## src/rtl/cpu_ctrl_pkg.sv

```systemverilog
// Shared opcode map, T-state encoding and control-word layout for the hardwired sequencer.
// The in/out port strobes exist only when HWSEQ_IO_EN is defined.
package cpu_ctrl_pkg;

    localparam int OPCODE_W = 5;
    typedef logic [OPCODE_W-1:0] opcode_t;

    localparam opcode_t OP_LD   = 5'b00000, OP_LDI  = 5'b00001, OP_ST   = 5'b00010;
    localparam opcode_t OP_ADD  = 5'b00011, OP_SUB  = 5'b00100, OP_AND  = 5'b00101;
    localparam opcode_t OP_OR   = 5'b00110, OP_ROR  = 5'b00111, OP_ROL  = 5'b01000;
    localparam opcode_t OP_SHR  = 5'b01001, OP_SHRA = 5'b01010, OP_SHL  = 5'b01011;
    localparam opcode_t OP_ADDI = 5'b01100, OP_ANDI = 5'b01101, OP_ORI  = 5'b01110;
    localparam opcode_t OP_DIV  = 5'b01111, OP_MUL  = 5'b10000, OP_NEG  = 5'b10001;
    localparam opcode_t OP_NOT  = 5'b10010, OP_BR   = 5'b10011, OP_JR   = 5'b10100;
    localparam opcode_t OP_JAL  = 5'b10101, OP_IN   = 5'b10110, OP_OUT  = 5'b10111;
    localparam opcode_t OP_MFHI = 5'b11000, OP_MFLO = 5'b11001, OP_NOP  = 5'b11010;
    localparam opcode_t OP_HALT = 5'b11011;

    typedef enum logic [3:0] {T0, T1, T2, T3, T4, T5, T6, T7, PAUSE, HALT} state_t;

    typedef struct packed {
        logic pc_out, pc_in, inc_pc, mar_in, mdr_in, mdr_out, ir_in, read, write;
        logic gra, grb, grc, r_in, r_out, ba_out, c_out, y_in, z_in;
        logic zlow_out, zhigh_out, hi_in, hi_out, lo_in, lo_out, con_in;
`ifdef HWSEQ_IO_EN
        logic inport_out, outport_in;
`endif
    } ctrl_t;

    function automatic logic is_alu3(input opcode_t op);
        return op inside {OP_ADD, OP_SUB, OP_AND, OP_OR, OP_ROR, OP_ROL, OP_SHR, OP_SHRA, OP_SHL};
    endfunction

    // Final T-state of each instruction; unknown opcodes retire after fetch.
    function automatic state_t last_step(input opcode_t op);
        if (is_alu3(op)) return T5;
        case (op)
            OP_ADDI, OP_ANDI, OP_ORI, OP_LDI: return T5;
            OP_LD, OP_ST:                     return T7;
            OP_MUL, OP_DIV, OP_BR:            return T6;
            OP_NEG, OP_NOT, OP_JAL:           return T4;
            OP_JR, OP_MFHI, OP_MFLO:          return T3;
`ifdef HWSEQ_IO_EN
            OP_IN, OP_OUT:                    return T3;
            OP_NOP:                           return T2;
`else
            OP_NOP, OP_IN, OP_OUT:            return T2;
`endif
            default:                          return T2;
        endcase
    endfunction

endpackage

```

## src/rtl/hwseq_mem_timer.sv

```systemverilog
// Holds a memory step for MEM_LAT cycles: done pulses in the last cycle of each busy step.
module hwseq_mem_timer #(
    parameter int MEM_LAT = 1
) (
    input  logic clock,
    input  logic clear,
    input  logic busy,
    output logic done
);

    localparam int CW = (MEM_LAT > 1) ? $clog2(MEM_LAT) : 1;
    localparam logic [CW-1:0] LOAD = CW'(MEM_LAT - 1);

    logic [CW-1:0] count;

    // NOTE: sequential state uses non-blocking assignments so every flop samples pre-edge values.
    always_ff @(posedge clock or posedge clear) begin
        if (clear)
            count <= LOAD;
        else if (busy && count != '0)
            count <= count - CW'(1);
        else
            count <= LOAD;
    end

    assign done = busy && (count == '0);

endmodule

```

## src/rtl/hardwired_ctrl_seq.sv

```systemverilog
// Hardwired T-state control sequencer driving the DataPath strobes from IR and CON_FF.
// Define HWSEQ_IO_EN to add the InPortout/OutPortin strobes for the in/out instructions.
module hardwired_ctrl_seq
    import cpu_ctrl_pkg::*;
#(
    parameter int OPW     = 5,
    parameter int IRW     = 32,
    parameter int MEM_LAT = 1
) (
    input  logic           clock,
    input  logic           clear,
    input  logic [IRW-1:0] ir,
    input  logic           con_ff,
    input  logic           stop,
    output logic           PCout, PCin, IncPC, MARin, MDRin, MDRout, IRin, Read, Write,
    output logic           Gra, Grb, Grc, Rin, Rout, BAout, Cout, Yin, Zin,
    output logic           Zlowout, Zhighout, HIin, HIout, LOin, LOout, CONin,
`ifdef HWSEQ_IO_EN
    output logic           InPortout,
    output logic           OutPortin,
`endif
    output logic [OPW-1:0] alu_op,
    output logic           run,
    output logic [3:0]     step
);

    state_t  state;
    logic    armed;
    logic    mem_step, mem_done;
    opcode_t op, alu;
    ctrl_t   c;
    logic    unused_ir;

    assign op        = ir[IRW-1 -: OPW];
    assign unused_ir = ^ir[IRW-OPW-1:0];
    assign mem_step  = armed && (state == T1 || (state == T6 && op == OP_LD) || (state == T7 && op == OP_ST));

    hwseq_mem_timer #(.MEM_LAT(MEM_LAT)) u_mem_timer (
        .clock (clock),
        .clear (clear),
        .busy  (mem_step),
        .done  (mem_done)
    );

    // armed stays low for the first edge after clear so T0 starts on that edge, not during reset.
    always_ff @(posedge clock or posedge clear) begin
        if (clear) begin
            state <= T0;
            armed <= 1'b0;
        end else if (!armed) begin
            armed <= 1'b1;
        end else begin
            case (state)
                PAUSE:   if (!stop) state <= T0;
                HALT:    state <= HALT;
                default: begin
                    if (mem_step && !mem_done)
                        state <= state;
                    else if (state == T2 && op == OP_HALT)
                        state <= HALT;
                    else if (state == last_step(op))
                        state <= stop ? PAUSE : T0;
                    else
                        state <= state_t'(state + 4'd1);
                end
            endcase
        end
    end

    // Strobes decode from the state register: IR only loads on the T2->T3 edge, so a
    // pre-registered T3 word would see the previous instruction.
    always_comb begin
        // NOTE: defaults first so every path assigns every bit and no latch is inferred.
        c   = '0;
        alu = OP_ADD;
        if (armed) begin
            case (state)
                T0: begin c.pc_out = 1'b1; c.mar_in = 1'b1; c.inc_pc = 1'b1; c.z_in = 1'b1; end
                T1: begin c.read = 1'b1; c.zlow_out = 1'b1; c.pc_in = 1'b1; c.mdr_in = 1'b1; end
                T2: begin c.mdr_out = 1'b1; c.ir_in = 1'b1; end
                PAUSE, HALT: ;
                default: begin
                    if (is_alu3(op) || op inside {OP_ADDI, OP_ANDI, OP_ORI}) begin
                        case (state)
                            T3: begin c.grb = 1'b1; c.r_out = 1'b1; c.y_in = 1'b1; end
                            T4: begin
                                c.z_in = 1'b1;
                                if (is_alu3(op)) begin
                                    c.grc = 1'b1; c.r_out = 1'b1; alu = op;
                                end else begin
                                    c.c_out = 1'b1;
                                    alu = (op == OP_ANDI) ? OP_AND : (op == OP_ORI) ? OP_OR : OP_ADD;
                                end
                            end
                            T5: begin c.zlow_out = 1'b1; c.gra = 1'b1; c.r_in = 1'b1; end
                            default: ;
                        endcase
                    end else begin
                        case (op)
                            OP_LDI, OP_LD, OP_ST: case (state)
                                T3: begin c.grb = 1'b1; c.ba_out = 1'b1; c.y_in = 1'b1; end
                                T4: begin c.c_out = 1'b1; c.z_in = 1'b1; end
                                T5: begin
                                    c.zlow_out = 1'b1;
                                    if (op == OP_LDI) begin c.gra = 1'b1; c.r_in = 1'b1; end
                                    else c.mar_in = 1'b1;
                                end
                                T6: begin
                                    c.mdr_in = 1'b1;
                                    if (op == OP_LD) c.read = 1'b1;
                                    else begin c.gra = 1'b1; c.r_out = 1'b1; end
                                end
                                T7: begin
                                    c.mdr_out = 1'b1;
                                    if (op == OP_LD) begin c.gra = 1'b1; c.r_in = 1'b1; end
                                    else c.write = 1'b1;
                                end
                                default: ;
                            endcase
                            OP_MUL, OP_DIV: case (state)
                                T3: begin c.gra = 1'b1; c.r_out = 1'b1; c.y_in = 1'b1; end
                                T4: begin c.grb = 1'b1; c.r_out = 1'b1; c.z_in = 1'b1; alu = op; end
                                T5: begin c.zlow_out = 1'b1; c.lo_in = 1'b1; end
                                T6: begin c.zhigh_out = 1'b1; c.hi_in = 1'b1; end
                                default: ;
                            endcase
                            OP_NEG, OP_NOT: case (state)
                                T3: begin c.grb = 1'b1; c.r_out = 1'b1; c.z_in = 1'b1; alu = op; end
                                T4: begin c.zlow_out = 1'b1; c.gra = 1'b1; c.r_in = 1'b1; end
                                default: ;
                            endcase
                            OP_BR: case (state)
                                T3: begin c.gra = 1'b1; c.r_out = 1'b1; c.con_in = 1'b1; end
                                T4: begin c.pc_out = 1'b1; c.y_in = 1'b1; end
                                T5: begin c.c_out = 1'b1; c.z_in = 1'b1; end
                                T6: if (con_ff) begin c.zlow_out = 1'b1; c.pc_in = 1'b1; end
                                default: ;
                            endcase
                            OP_JR:   if (state == T3) begin c.gra = 1'b1; c.r_out = 1'b1; c.pc_in = 1'b1; end
                            OP_JAL: case (state)
                                T3: begin c.pc_out = 1'b1; c.grb = 1'b1; c.r_in = 1'b1; end
                                T4: begin c.gra = 1'b1; c.r_out = 1'b1; c.pc_in = 1'b1; end
                                default: ;
                            endcase
                            OP_MFHI: if (state == T3) begin c.hi_out = 1'b1; c.gra = 1'b1; c.r_in = 1'b1; end
                            OP_MFLO: if (state == T3) begin c.lo_out = 1'b1; c.gra = 1'b1; c.r_in = 1'b1; end
`ifdef HWSEQ_IO_EN
                            OP_IN:   if (state == T3) begin c.inport_out = 1'b1; c.gra = 1'b1; c.r_in = 1'b1; end
                            OP_OUT:  if (state == T3) begin c.gra = 1'b1; c.r_out = 1'b1; c.outport_in = 1'b1; end
`endif
                            default: ;
                        endcase
                    end
                end
            endcase
        end
    end

    assign {PCout, PCin, IncPC, MARin, MDRin, MDRout, IRin, Read, Write} =
           {c.pc_out, c.pc_in, c.inc_pc, c.mar_in, c.mdr_in, c.mdr_out, c.ir_in, c.read, c.write};
    assign {Gra, Grb, Grc, Rin, Rout, BAout, Cout, Yin, Zin} =
           {c.gra, c.grb, c.grc, c.r_in, c.r_out, c.ba_out, c.c_out, c.y_in, c.z_in};
    assign {Zlowout, Zhighout, HIin, HIout, LOin, LOout, CONin} =
           {c.zlow_out, c.zhigh_out, c.hi_in, c.hi_out, c.lo_in, c.lo_out, c.con_in};
`ifdef HWSEQ_IO_EN
    assign InPortout = c.inport_out;
    assign OutPortin = c.outport_in;
`endif
    assign alu_op = alu;
    assign run    = (state != HALT);
    assign step   = (armed && state <= T7) ? 4'(state) : 4'd0;

endmodule

```

## config.mk

```make
export PLATFORM = asap7
export DESIGN_NAME = hardwired_ctrl_seq
export DESIGN_NICKNAME = d
export VERILOG_FILES = /design/src/rtl/cpu_ctrl_pkg.sv /design/src/rtl/hwseq_mem_timer.sv /design/src/rtl/hardwired_ctrl_seq.sv
export SDC_FILE = /design/constraint.sdc
export NUM_CORES = 1
export LEC_CHECK = 0
export BUFFER_PORTS_ARGS = -buffer_cell BUFx2_ASAP7_75t_R
export CAP_MARGIN = 15
export CELL_PAD_IN_SITES_DETAIL_PLACEMENT = 1
export CELL_PAD_IN_SITES_GLOBAL_PLACEMENT = 1
export CORE_MARGIN = 2
export CORE_UTILIZATION = 36
export CORNER = TC
export CTS_BUF_LIST = BUFx4_ASAP7_75t_R BUFx8_ASAP7_75t_R BUFx16f_ASAP7_75t_R
export DETAILED_ROUTE_END_ITERATION = 10
export PLACE_DENSITY_LB_ADDON = 0.1
export SYNTH_ARGS = -nofsm -noshare
export SYNTH_HDL_FRONTEND = slang
export SYNTH_SLANG_ARGS = --single-unit
```

## constraint.sdc

```tcl
# times in ps, capacitances in fF
create_clock -name clock -period 350 [get_ports clock]
set_input_delay 0 -clock clock [delete_from_list [all_inputs] [get_ports clock]]
set_output_delay 0 -clock clock [all_outputs]
set_load 1 [all_outputs]
```

# == Word level (Yosys, flattened, before mapping) ==
# Memories as Yosys holds them, arrays and structs flattened.
# Cells that the tools add are included.
# op_classes
add_sub_neg,2
magnitude_cmp,1
n_eq_ne,37
muxes,91
bitwise_logic,1
reduce_logical,32
# ops
cell,n
$mux W4,13
$eq A5 B5 Y1 const B,9
$eq A5 B4 Y1 const B,8
$mux W5,7
$mux W1,34
$pmux W1 S2,14
$mux W25,1
$eq A5 B3 Y1 const B,4
$eq A4 B3 Y1 const B,4
$reduce_or A4 Y1,4
$mux W2,7
$mux W3,4
$mux W6,2
$pmux W1 S3,4
$reduce_or A6 Y1,2
$eq A5 B2 Y1 const B,2
$pmux W5 S2,1
$reduce_or A5 Y1,2
$mux W9,1
$reduce_bool A9 Y1,1
$reduce_or A3 Y1,3
$eq A4 B2 Y1 const B,2
$eq A4 B4 Y1 const B,2
$logic_and A1 B1 Y1,8
other kinds (20),25
# word_totals
reg_bits,6
rom_bits,96
memories,1
# mem_list
memory,words,width,rd,rd_clocked_by_memory_dff,wr,line,source
(name not given),32,3,1,0,0,cpu_ctrl_pkg.sv:37,case (op)

# == Longest topological paths before layout ==
# Gate-level depths: netlist of the first run.
# depth
depth_word,21
ltp_mapped,7
ltp_nobuf,6

# == By module ==
# From an unflattened synthesis of the first run, not the netlist that was laid out.
# hier_totals
cells_unflattened,201
hier_area_um2,20.150
# by_module_without_submodules
mod,instances,cells_per_inst,area_per_inst_um2,seq_area_each_um2
hardwired_ctrl_seq,1,200,20.004,1.895
hwseq_mem_timer,1,1,0.146,0.000

# == Worst setup path after synthesis of the first run ==
# Ideal clock, no wire load.
# synth_timing
kind,reg2out
startpoint,reg state[3]
endpoint,out alu_op[0]
arrival_ps,279.3
path_slack_ps,70.7
stages_incl_launch_ff,7
n_path_buf,0
cell_sequence,DFFASRHQNx1 INVx1 OR3x1 OR3x1 AO21x1 OA211x2 OR4x1
# synth_via
elab_chain_len,6
elab_cells_between_ends,15
classes_between,eq/ne: 6; mux: 7; reduce/logical: 2
# synth_lines
element,line,source
"start, declared",hardwired_ctrl_seq.sv:27,state_t state;
"start signal, assigned",hardwired_ctrl_seq.sv:58,state <= state;
"start signal, assigned",hardwired_ctrl_seq.sv:62,state <= stop ? PAUSE : T0;
"start signal, assigned",hardwired_ctrl_seq.sv:64,state <= state_t'(state + 4'd1);
$eq A4 B2 Y1 or $eq A4 B3 Y1 (tied branches),"hardwired_ctrl_seq.sv:127, hardwired_ctrl_seq.sv:84, hardwired_ctrl_seq.sv:120",
$mux W5 (on tied branches),"hardwired_ctrl_seq.sv:127, hardwired_ctrl_seq.sv:120",
$pmux W5 S2,hardwired_ctrl_seq.sv:99,case (op)
$mux W5,hardwired_ctrl_seq.sv:83,"if (is_alu3(op) || op inside {OP_ADDI, OP_ANDI, OP_ORI}) begin"
$mux W5 *,hardwired_ctrl_seq.sv:77,case (state)
$mux W5 *,hardwired_ctrl_seq.sv:76,if (armed) begin
"end, declared",hardwired_ctrl_seq.sv:22,"output logic [OPW-1:0] alu_op,"
# Every way passes the cells marked *; elsewhere a longest branch is shown, timed or not.

# == Final worst setup path of the first run ==
# layout_timing
startpoint,reg state[0]
endpoint,out alu_op[0]
# The elaborated chain is that of the path after synthesis.

==> results of run 1 <==
registers in the layout, summed over array words and instances (netlist names):
name and count:
state 4, armed 1
cell type report:
type,instances,area share [%]
Tap cell,56,5.91
Inverter,18,2.90
Tie cell,7,1.11
Timing Repair Buffer,63,18.0
Multi-Input combinational cell,168,63.8
Sequential cell,5,6.86
Clock buffer,4,1.48
per-layer routing:
layer | wire length [um] | up-vias | global-route usage [%]
M7 | 0 | - | 0
M6 | 0 | 0 | 0
M5 | 14 | 0 | 0.627
M4 | 48 | 24 | 1.37
M3 | 297 | 114 | 10.7
M2 | 302 | 1157 | 14.6
M1 | - | 856 | -
synth_stat cells (all sizes together), types with 2 or more instances:
| cell | instances |
|---|---|
| OR4 | 6 |
| OA22 | 3 |
| AO22 | 2 |
| OA21 | 11 |
| OR2 | 2 |
| AO21 | 14 |
| BUF | 16 |
| INV | 18 |
| NAND3 | 2 |
| AO32 | 2 |
| AO221 | 2 |
| AOI221 | 2 |
| DFFASRHQN | 5 |
| OR3 | 17 |
| AO211 | 3 |
| NOR2 | 21 |
| XNOR2 | 3 |
| AND4 | 6 |
| AOI21 | 9 |
| AND2 | 14 |
| OA211 | 10 |
| NAND2 | 13 |
| AND3 | 20 |
| AOI22 | 2 |
worst reg2reg max path: stages (launching register included):
cell and delay (ps):
DFFASRHQNx1_ASAP7_75t_R 78, BUFx6f_ASAP7_75t_R 32, BUFx3_ASAP7_75t_R 21, OR3x1_ASAP7_75t_R 39, OR3x1_ASAP7_75t_R 38, OA211x2_ASAP7_75t_R 38
AND3x1_ASAP7_75t_R 19, AOI221x1_ASAP7_75t_R 15
worst paths after layout:
| path | start | endpoint | slack [ps] | depth (start not counted) |
|---|---|---|---|---|
| worst max-delay path | state[0] | alu_op[0] | 9 | 7 |
| worst min-delay path | clear | state[1] | 7 | 5 |
| worst max register to register | state[1] | state[3] | 50 | 7 |
| worst min register to register | state[1] | state[1] | 106 | 2 |
| max in group asynchronous | clear | state[0] | 328 | 5 |
| min in group clock | stop | state[3] | 13 | 5 |
power breakdown:
| group | switching, mW | leakage (nW) | total [mW] | internal [mW] |
|---|---|---|---|---|
| clock network | 0.00779 | 0.477 | 0.0280 | 0.0202 |
| logic | 0.112 | 23.3 | 0.214 | 0.102 |
| registers | 0.0106 | 0.921 | 0.0378 | 0.0273 |
metrics by stage:
step                      util [%]  TNS (ps)  hold WS [ps]  setup slack (ps)
after floorplan                  -         0         -10.5              70.7
after global placement        44.9         0          9.23              31.2
after detailed placement      44.9         0          9.84              31.0
after CTS                     46.3         0          7.27              1.37
after global routing          47.6     -1.09          10.2             -1.09
final                         47.6         0          6.88              8.97
layout by cell type (no fill, tap or decap), types with 11 or more instances in the layout:
cell type            netlist  routed
BUFx2_ASAP7_75t_R         12      46
AND2x2_ASAP7_75t_R        14      14
NOR2x1_ASAP7_75t_R        19      19
AND3x1_ASAP7_75t_R        20      20
OR3x1_ASAP7_75t_R         17      15
OA21x2_ASAP7_75t_R        11      11
INVx1_ASAP7_75t_R         17      17
NAND2x1_ASAP7_75t_R       12      12
BUFx3_ASAP7_75t_R          3      15
AO21x1_ASAP7_75t_R        14      13
timing repair:
item	CTS	global route
endpoints found under the hold margin	6	0
pin swaps	0	2
hold buffers	4	0
gates resized for setup	1	3
setup buffers	1	7
setup endpoints to repair	4	3
logic make-up after synthesis:
logic type | count (synthesis) | share of synthesized area, %
xor+xnor | 3 | 2.29
buf+inv | 34 | 9.64
compound gates | 63 | 35.2
flops | 5 | 8.76
simple gates | 102 | 43.7
other cells | 2 | 0.404
==> run summary, run 1 <==
The run gives 302 as the number of nets in the finished design. In this run the static leakage power is 24.7 nW. The worst-case clock skew is 1.11 ps, and the fmax is 2930 MHz.

The post-synthesis average cell area came out at 0.104 um2. The number of DRC markers after the initial detailed-route iteration was 105. The fraction of post-synthesis cell area in the top cell type by area was 8.76%. The run finished with clean final reports. The layout has 468 filler cells.

The level count of the clock H-tree is 1. The number of antenna diodes is 0, and the total track usage is 5.67%. For this run the aggregate overflow at the end of global routing stands at 0.

The finished cells cover 27.6 um2. No sink is reached through more buffers than the 2 on the longest clock path. The most used flip-flop cell after synthesis is DFFASRHQNx1_ASAP7_75t_R.

TritonCTS built the clock tree. The finished layout holds 321 standard cells, fillers aside. The region available for standard cell placement spans 58.0 um2.

The routed design could run at a clock period as short as 341 ps. The clock transition at the register clock pins on the worst setup and hold paths after CTS came out at 12 ps. The clock sink count is 5, and the total of flip-flops plus latches after synthesis is 5. Setup repair after global routing could not meet its margin everywhere. The leading area contributor after synthesis is DFFASRHQNx1_ASAP7_75t_R.

The number of warnings reported in the yosys synthesis log came out at 1. The most numerous cell type found on the critical path is OR3x1_ASAP7_75t_R. After detailed routing, the total wire length is 662 um. In this run the core area contains 28 standard-cell rows. The run gives 3 as the number of clock buffers inserted by TritonCTS. In the post-synthesis netlist, the biggest area contributors are DFFASRHQNx1_ASAP7_75t_R 8.8%, AND3x1_ASAP7_75t_R 8.1%, NOR2x1_ASAP7_75t_R 7.7%. After detailed routing, the number of remaining DRC violations is 0. The root buffer cell chosen for the clock tree is BUFx4_ASAP7_75t_R.

In this design, the stage delay of the slowest critical-path cell is 77 ps. The via density per instance is 6.70, and the via count of the first global-routing pass is 1948. The logs give 21.6 um2 for the area of the mapped netlist and 0 for the number of antenna-violating nets in the routed design. Mean routed wirelength per cell: 2.06 um. In the final layout, the multi-input gates occupy 17.6 um2.

Among cell families on the critical path, the largest total delay comes from simple AND/OR/NAND/NOR gates. The critical path goes through NAND2x2 -> OR3x1 -> OR3x1 -> AO21x1 -> OA211x2 -> OR4x1 -> BUFx2. Summing all flip-flop and latch instances after layout gives 1.90 um2.

The clock reaches the later pin of the worst-skew pair after 45 ps. The final critical path takes up 97.4% of the cycle. The detailed-placement wirelength estimate came out at 536 um.

For the number of standard cells after synthesis, the log shows 209. The run gives 4 as the number of iterations in the first detailed-routing pass. The type of the tightest min-delay check is in2async.

The vertical extent of the die was 11.8 um; the width of the chip was 11.8 um. STA puts the critical path data required time at 350 ps. STA classifies the critical path endpoint as an output pin. For the first-pass GRT wire length, the log shows 1040 um. At the end of routability-driven placement, the weighted congestion stood at 0.587. The proportion of layout cells with a drive suffix above 1 is 44.9%. The area growth from synthesis to layout is 27.6%. STA classifies the critical path startpoint as a flip-flop.

In this run the tool buffered the top-level ports with 42 buffer cells. Data arrival time at the worst-slack endpoint: 341 ps. In this run the worst path has a maximum fanout of 5. The number of placed instances, taps included, is 305. The run gives 0 as the number of failing setup endpoints in the final timing report. The tools report the number of top-level pins as 71. For the pin with the worst max-slew slack, the measured transition is 76.0 ps.

In the synthesized netlist the async set-or-reset flop fraction comes to 100%. The count of pins over their slew limit is 0. The number of failing hold endpoints at the final stage came out at 0. The critical path class is reg2out. The initial utilization of the core area, before any placement, comes to 37.3%.

Entering global routing, the biggest net connects 22 pins. Summing over every cut layer, the via total after detailed routing is 2151. The placed instances occupy a cell area of 26.1 um2.

After layout, the design draws a total of 0.279 mW. Measured against its own limit, the worst slew margin works out to 76.3%. Combined buffer and inverter count along the critical path: 1. Across the run, the number of max-cap violations was 0. Master of the slowest instance on the critical path: DFFASRHQNx1_ASAP7_75t_R. The number of distinct library cells after synthesis is 36. The logs give 8.76% for the portion of the post-synthesis area used by sequential elements and 0.00197 V for the peak supply drop.

Dividing total power by cell area gives a power density of 10100 mW/mm2. The floorplan step defined a die boundary enclosing 138 um2.
Note: power is estimated with default switching activity, not from simulation.
==> run 2, diff against run 1 <==
--- a/config.mk
+++ b/config.mk
@@ -15,6 +15,7 @@
 export CTS_BUF_LIST = BUFx4_ASAP7_75t_R BUFx8_ASAP7_75t_R BUFx16f_ASAP7_75t_R
 export DETAILED_ROUTE_END_ITERATION = 10
 export PLACE_DENSITY_LB_ADDON = 0.1
+export REMOVE_ABC_BUFFERS = 1
 export SYNTH_ARGS = -nofsm -noshare
 export SYNTH_HDL_FRONTEND = slang
 export SYNTH_SLANG_ARGS = --single-unit
==> run 2 against run 1 <==
- setup slack gained 2.0 ps
- count of clock-buffer cells in the layout is the same
- sequential power shrank 7.7%
- power shrank 7.9%
- utilization shrank 1.5 points
- critical endpoint is now Gra
- largest cell class unchanged
- highest routed layer unchanged
==> run summary, run 2 (synthesized netlist as in run 1, its figures left out) <==
STA classifies the critical path endpoint as an output pin. In the final layout, the registers with the most flip-flops are state x4, armed x1. The run gives 0 ps (unchanged) as the total negative setup slack. The count of pins over their slew limit is 0 (unchanged), and the first-pass GRT wire length is 1040 um (+0.29%). The category of the worst setup path launch point was a flip-flop. The weighted congestion at the end of routability-driven global placement is 0.584 (-0.63%). The logs give 0.00202 V (+2.5%) for the peak supply drop and 5.59% (-0.081 points) for the total track usage.

The reg-to-reg setup timing slack is 55 ps (+5 ps). The flow ran to the end, and the final reports show no timing, DRC or antenna violations. The run gives 45 ps (about the same) as the clock latency on the worst-skew pair. The total overflow reported by the global router is 0 (unchanged). The library cell used most frequently in the layout, excluding fill and tap cells, is BUFx2_ASAP7_75t_R. The tools report the number of top-level pins as 71 (unchanged). Critical register-to-register path endpoint: state[3].

The tools report the maximum number of pins on one net before global-route repair as 19 (-14%). The critical path class is reg2out. The number of fillers in the final layout came out at 456 (-2.6%).

TritonCTS built the clock tree. The period utilization was 96.9% (-0.58 points). The critical path data required time came out at 350 ps (about the same). The vertical extent of the die was 11.8 um (unchanged); the vias after detailed routing was 2096 (-2.6%).

Number of clock buffers inserted by TritonCTS: 3 (unchanged). The logs give 84 (-20%) for the number of DRC markers after the initial detailed-route iteration and 37.3% (unchanged) for the starting density of the core. The flip-flop count of the largest register after layout is 4 (unchanged), and the worst-case clock skew is 1.20 ps (+0.0964 ps). The worst-case clock buffer depth was 2 (unchanged); the multi-input logic area was 17.6 um2 (-0.17%).

The startpoint identified for the worst register-to-register timing path is state[0]. The data arrival time at the worst-slack endpoint was 339 ps (-2 ps); the via density per instance was 6.70 (about the same). The power density over cell area was 9610 mW/mm2 (-5.0%). The number of nets in the finished design was 294 (-2.6%).

The number of failing hold endpoints at the final stage is 0 (unchanged), and the share of the core filled with cells in the final layout is 46.2% (-1.5 points). The maximum fanout count along the critical path is 9 (+4), and the number of buffers inserted by port buffering is 42 (unchanged). For the die outline area, the log shows 138 um2 (unchanged). The static leakage is 23.2 nW (-5.9%), and the number of antenna diodes is 0 (unchanged). For the clock sink count, the log shows 5 (unchanged). The clock transition at the register clock pins on the worst setup and hold paths after CTS works out to 12 ps (about the same). The level count of the clock H-tree was 1 (unchanged); the growth of design area from synthesis to finish was 23.7%. Via count of the first global-routing pass: 1997 (+2.5%). Type of the tightest min-delay check: in2async. Total of max-cap violations: 0 (unchanged).

The mean routed wirelength per cell was 2.10 um (+1.6%). The sequential cell area is 1.90 um2 (unchanged). The width of the chip works out to 11.8 um (unchanged). The run gives 3 (-1) as the number of iterations in the first detailed-routing pass. CTS placed an instance of BUFx4_ASAP7_75t_R at the clock tree root.

The remaining routing DRC violations was 0 (unchanged). The logs give 2950 MHz (+0.60%) for the fmax and 0 (unchanged) for the number of antenna-violating nets in the routed design. Setup repair after global routing left no endpoint under its margin. The worst relative slew slack is 74.9% (-1.3 points). The depth of the most critical reg-to-reg path was 7 (unchanged); the placeable core region was 58.0 um2 (unchanged).

The proportion of layout cells with a drive suffix above 1 works out to 42.4% (-2.5 points). The count of standard-cell rows is 28 (unchanged). Slew at the pin with the worst max-slew slack: 80.2 ps (+4.23 ps).

The number of failing setup endpoints in the final timing report came out at 0 (unchanged). The tools report the final wirelength as 656 um (-0.91%). state holds more flip-flops than any other register. The tools report the detailed-placement wirelength estimate as 526 um (-1.9%).

The shortest period the worst path allows works out to 339 ps (-2.04 ps). Leaving out fill and tap cells, the most frequent cells in the layout are 46 x BUFx2_ASAP7_75t_R, 20 x AND3x1_ASAP7_75t_R, 19 x NOR2x1_ASAP7_75t_R.
## run 2: cell count changes in the layout (fill, tap and decap cells not counted), sizes merged
cell	delta
BUF	-8
## run 2: critical path: stages (launching register included)
cell and delay, ps:
DFFASRHQNx1_ASAP7_75t_R 68, BUFx3_ASAP7_75t_R 35, INVx1_ASAP7_75t_R 24, OR4x1_ASAP7_75t_R 48, OAI22x1_ASAP7_75t_R 22, AOI221x1_ASAP7_75t_R 21
OA211x2_ASAP7_75t_R 46, NOR2x1_ASAP7_75t_R 10, BUFx2_ASAP7_75t_R 19
## run 2: power by group
group / total, mW / internal (mW) / switching [mW]
clock network: 0.0275 / 0.0202 / 0.00728
registers: 0.0349 / 0.0272 / 0.00764
logic: 0.195 / 0.0849 / 0.110
total: 0.257 / 0.132 / 0.125
## run 2: how the worst max path moves through the flow
stage,from,end
floorplan,state[3],alu_op[0]
global placement,state[2],alu_op[0]
detailed placement,state[2],Gra
CTS,state[3],alu_op[0]
global route,state[1],Gra
finish,state[1],Gra
## run 2: through the flow
step | instances | power (mW) | setup slack [ps] | cell area (um2) | hold slack, ps
2_1_floorplan | 198 | 0.180 | 36.4 | 20.6 | -10.5
3_3_place_gp | 302 | 0.223 | 31.4 | 25.8 | 9.15
3_5_place_dp | 302 | 0.224 | 31.2 | 25.8 | 9.83
4_1_cts | 312 | 0.257 | 3.42 | 26.7 | 7.62
5_1_grt | 313 | 0.270 | 0.529 | 26.8 | 9.85
6_report | 313 | 0.257 | 11.0 | 26.8 | 7.07
## run 2: layout make-up
class                      count  share of cell area (%)
timing repair buffer          55                    15.5
sequential                     5                    7.08
inverter                      18                    3.00
multi-input combinational    168                    65.7
tie                            7                    1.14
tap                           56                    6.10
clock buffer                   4                    1.53
## run 2: per-layer routing
metal	vias up	track usage, %	wire length (um)
M3	82	10.9	314
M4	22	1.19	36
M1	840	-	-
M6	0	0	0
M5	0	0.776	13
M2	1152	14.1	292
M7	-	0	0
## run 2: what timing repair did
item | CTS | global route
resized for setup | 0 | 1
pin swaps | 0 | 1
hold buffers | 4 | 0
hold endpoints to repair | 6 | 0
setup buffers | 2 | 1
endpoints found under the setup margin | 3 | 1
==> run 3, diff against run 2 <==
--- a/config.mk
+++ b/config.mk
@@ -10,7 +10,7 @@
 export CELL_PAD_IN_SITES_DETAIL_PLACEMENT = 1
 export CELL_PAD_IN_SITES_GLOBAL_PLACEMENT = 1
 export CORE_MARGIN = 2
-export CORE_UTILIZATION = 36
+export CORE_UTILIZATION = 32
 export CORNER = TC
 export CTS_BUF_LIST = BUFx4_ASAP7_75t_R BUFx8_ASAP7_75t_R BUFx16f_ASAP7_75t_R
 export DETAILED_ROUTE_END_ITERATION = 10
==> run 3 against run 2 <==
- largest power group unchanged
- wire length grew 0.76%
- flip-flop and latch count is the same
- power grew 4.0%
- via count grew 0.67%
- clock skew shrank 0.13 ps
- setup slack lost 1.8 ps
- critical path depth is the same
- combinational power grew 5%
==> run summary, run 3 (synthesized netlist as in run 1, its figures left out) <==
Switching power share of the total: 47.5% (-1.0 points). The depth of the most critical reg-to-reg path is 7 (unchanged). For the sequential fraction of design power, the log shows 13.1% (-0.5 points). For the part of the total power dissipated in the clock network, the log shows 10.1% (-0.6 points). The M2 routed wirelength after detailed routing was 292 um (unchanged); the total overflow reported by the global router was 0 (unchanged). The cell area after layout is 27.2 um2 (+1.7%). The logs give 2 (unchanged) for the worst-case clock buffer depth and 5 (unchanged) for the clock sink count.

For the number of nets in the finished design, the log shows 298 (+1.4%). For the fmax, the log shows 2930 MHz (-0.54%). The M4 routed wirelength was 46 um (+28%); the die outline area was 149 um2 (+8.2%). The power density over cell area was 9830 mW/mm2 (+2.3%); the number of antenna diodes was 0 (unchanged). For the number of fillers in the final layout, the log shows 484 (+6.1%).

The tools report the number of antenna-violating nets in the routed design as 0 (unchanged). The signal on the critical path passes through BUFx3 -> BUFx3 -> OR4x1 -> OAI22x1 -> AOI221x1 -> OA211x2 -> NOR2x1 -> BUFx2. The run gives 350 ps (about the same) as the critical path data required time. The run gives 2110 (+0.67%) as the vias after detailed routing. The shortest period the worst path allows works out to 341 ps (+1.84 ps). The combinational power share came out at 76.7% (+0.9 points). The mean routed wirelength per cell was 2.07 um (-1.1%); the routed length on M3 was 307 um (-2.2%). Most frequent standard cell in the layout excluding fill and tap cells: BUFx2_ASAP7_75t_R. The logs give 2025 (+1.4%) for the via count of the first global-routing pass and 7.82 ps (+0.751 ps) for the final hold slack.

In the layout the commonest cells are 46 x BUFx2_ASAP7_75t_R, 20 x AND3x1_ASAP7_75t_R, 19 x NOR2x1_ASAP7_75t_R. The count of pins over their slew limit was 0 (unchanged); the placeable core region was 63.8 um2 (+10%). The library cell appearing most often on the critical path was BUFx3_ASAP7_75t_R. The number of clock buffers inserted by TritonCTS was 3 (unchanged); the width of the chip was 12.2 um (+4.0%).

The setup path with the least slack is of type reg2out. In this run the worst hold path is classified as in2async. Clock transition at the register clock pins on the worst setup and hold paths after CTS: 11 ps (about the same). The logs give 3 (unchanged) for the number of iterations in the first detailed-routing pass and 29 (+3.6%) for the count of standard-cell rows. Clock tree synthesis selected as its root buffer the cell BUFx4_ASAP7_75t_R. The worst setup path is captured at an output pin. The tools report the total of max-cap violations as 0 (unchanged).

The tools report the clock latency on the worst-skew pair as 45 ps (about the same). The final wirelength was 661 um (+0.76%); the growth of design area from synthesis to finish was 25.9%. For the sequential cell area, the log shows 1.90 um2 (unchanged). The vertical extent of the die was 12.2 um (+4.0%).

The logs give 537 um (+2.3%) for the detailed-placement wirelength estimate and 0.127 mW (+1.8%) for the net switching power. TritonCTS built the clock tree. Worst relative slew slack: 74.7% (-0.22 points).

The multi-input logic area is 17.6 um2 (unchanged). The level count of the clock H-tree came out at 1 (unchanged). More flip-flops sit in one register than any other, and that register is state.

The first-pass GRT wire length was 1050 um (+0.86%); the proportion of layout cells with a drive suffix above 1 was 43.3% (+0.88 points). The via density per instance is 6.61 (-1.2%). Setup repair after global routing left no endpoint under its margin. Cell-internal power: 0.140 mW (+6.1%). The total negative setup slack is 0 ps (unchanged).

The weighted congestion at the end of routability-driven global placement was 0.576 (-1.3%); the maximum fanout count along the critical path was 8 (-1). The number of buffers inserted by port buffering is 42 (unchanged). The largest registers in the layout are state x4, armed x1. The number of failing hold endpoints at the final stage came out at 0 (unchanged). The delay of the slowest critical-path stage is 71 ps (+3 ps). Among all stages on the critical path, the largest delay is contributed by DFFASRHQNx1_ASAP7_75t_R. The peak supply drop is 0.00193 V (-4.2%). The period utilization was 97.4% (+0.53 points). For the data arrival time at the worst-slack endpoint, the log shows 341 ps (+2 ps). The number of top-level pins came out at 71 (unchanged). The area after detailed placement came out at 25.9 um2 (+0.57%). The tools report the category of the worst setup path launch point as a flip-flop. The remaining routing DRC violations is 0 (unchanged), and the number of DRC markers after the initial detailed-route iteration is 49 (-42%). The maximum number of pins on one net before global-route repair is 19 (unchanged), and the starting density of the core is 33.9% (-3.4 points). The number of failing setup endpoints in the final timing report came out at 0 (unchanged).

The run gives 23.9 nW (+2.7%) as the static leakage. The run finished with clean final reports. The tools report the total power consumption of the routed design as 0.268 mW (+4.0%). The tools report the total track usage as 5.22% (-0.37 points). The worst-case clock skew came out at 1.07 ps (-0.130 ps). The slew at the pin with the worst max-slew slack works out to 80.9 ps (+0.699 ps). Flip-flop count of the largest register after layout: 4 (unchanged).
==> run 3: worst max-delay path, delay by kind of cell (launching register included) <==
kind | cells | cell delay (ps)
compound gates | 3 | 91
simple gates | 2 | 56
buf+inv | 3 | 77
flops | 1 | 71
==> run 3: area by class of cell <==
cell class / count / area share (%)
clock buffers: 4 / 1.50
inverters: 18 / 2.94
tie cells: 7 / 1.12
repair buffers: 59 / 16.7
flip-flops and latches: 5 / 6.96
well taps: 58 / 6.21
multi-input cells: 168 / 64.6
==> run 3: layer usage <==
metal / up-vias / part of all wire (%) / GRT usage, %
M7: - / 0 / 0
M6: 0 / 0 / 0
M4: 21 / 7.0 / 1.12
M2: 1143 / 44 / 12.8
M5: 0 / 2.1 / 0.736
M3: 97 / 46 / 10.4
M1: 849 / - / -
==> run 3: per-stage QoR <==
step	utilization, %	worst slack [ps]	instances
2_1_floorplan	-	36.4	198
3_3_place_gp	40.6	36.9	305
3_5_place_dp	40.6	36.9	305
4_1_cts	42.1	2.59	316
5_1_grt	42.7	0.394	319
6_report	42.7	9.16	319
==> run 3: power by group through the flow <==
| stage | logic (mW) | clock network (mW) | registers [mW] |
|---|---|---|---|
| final | 0.205 | 0.0271 | 0.0352 |
| after global routing | 0.216 | 0.0281 | 0.0361 |
| after detailed placement | 0.188 | 0 | 0.0390 |
| after global placement | 0.188 | 0 | 0.0388 |
| after CTS | 0.201 | 0.0273 | 0.0349 |
| after floorplan | 0.129 | 0 | 0.0512 |
==> run 3: repair_timing <==
action / in CTS / in global routing
pin swaps: 0 / 1
hold buffers: 4 / 0
endpoints found under the setup margin: 2 / 2
hold endpoints to repair: 6 / 0
setup buffers: 3 / 3
resized for setup: 0 / 2
cloned: 0 / 0
==> run 3: path summary, 6_finish.rpt <==
path	end	start	slack, ps
worst min-delay path	state[3]	clear	8
worst max register to register	state[3]	state[0]	50
max in group asynchronous	state[0]	clear	327
worst min register to register	state[2]	armed	100
min in group clock	state[3]	stop	14
worst max-delay path	Gra	state[0]	9
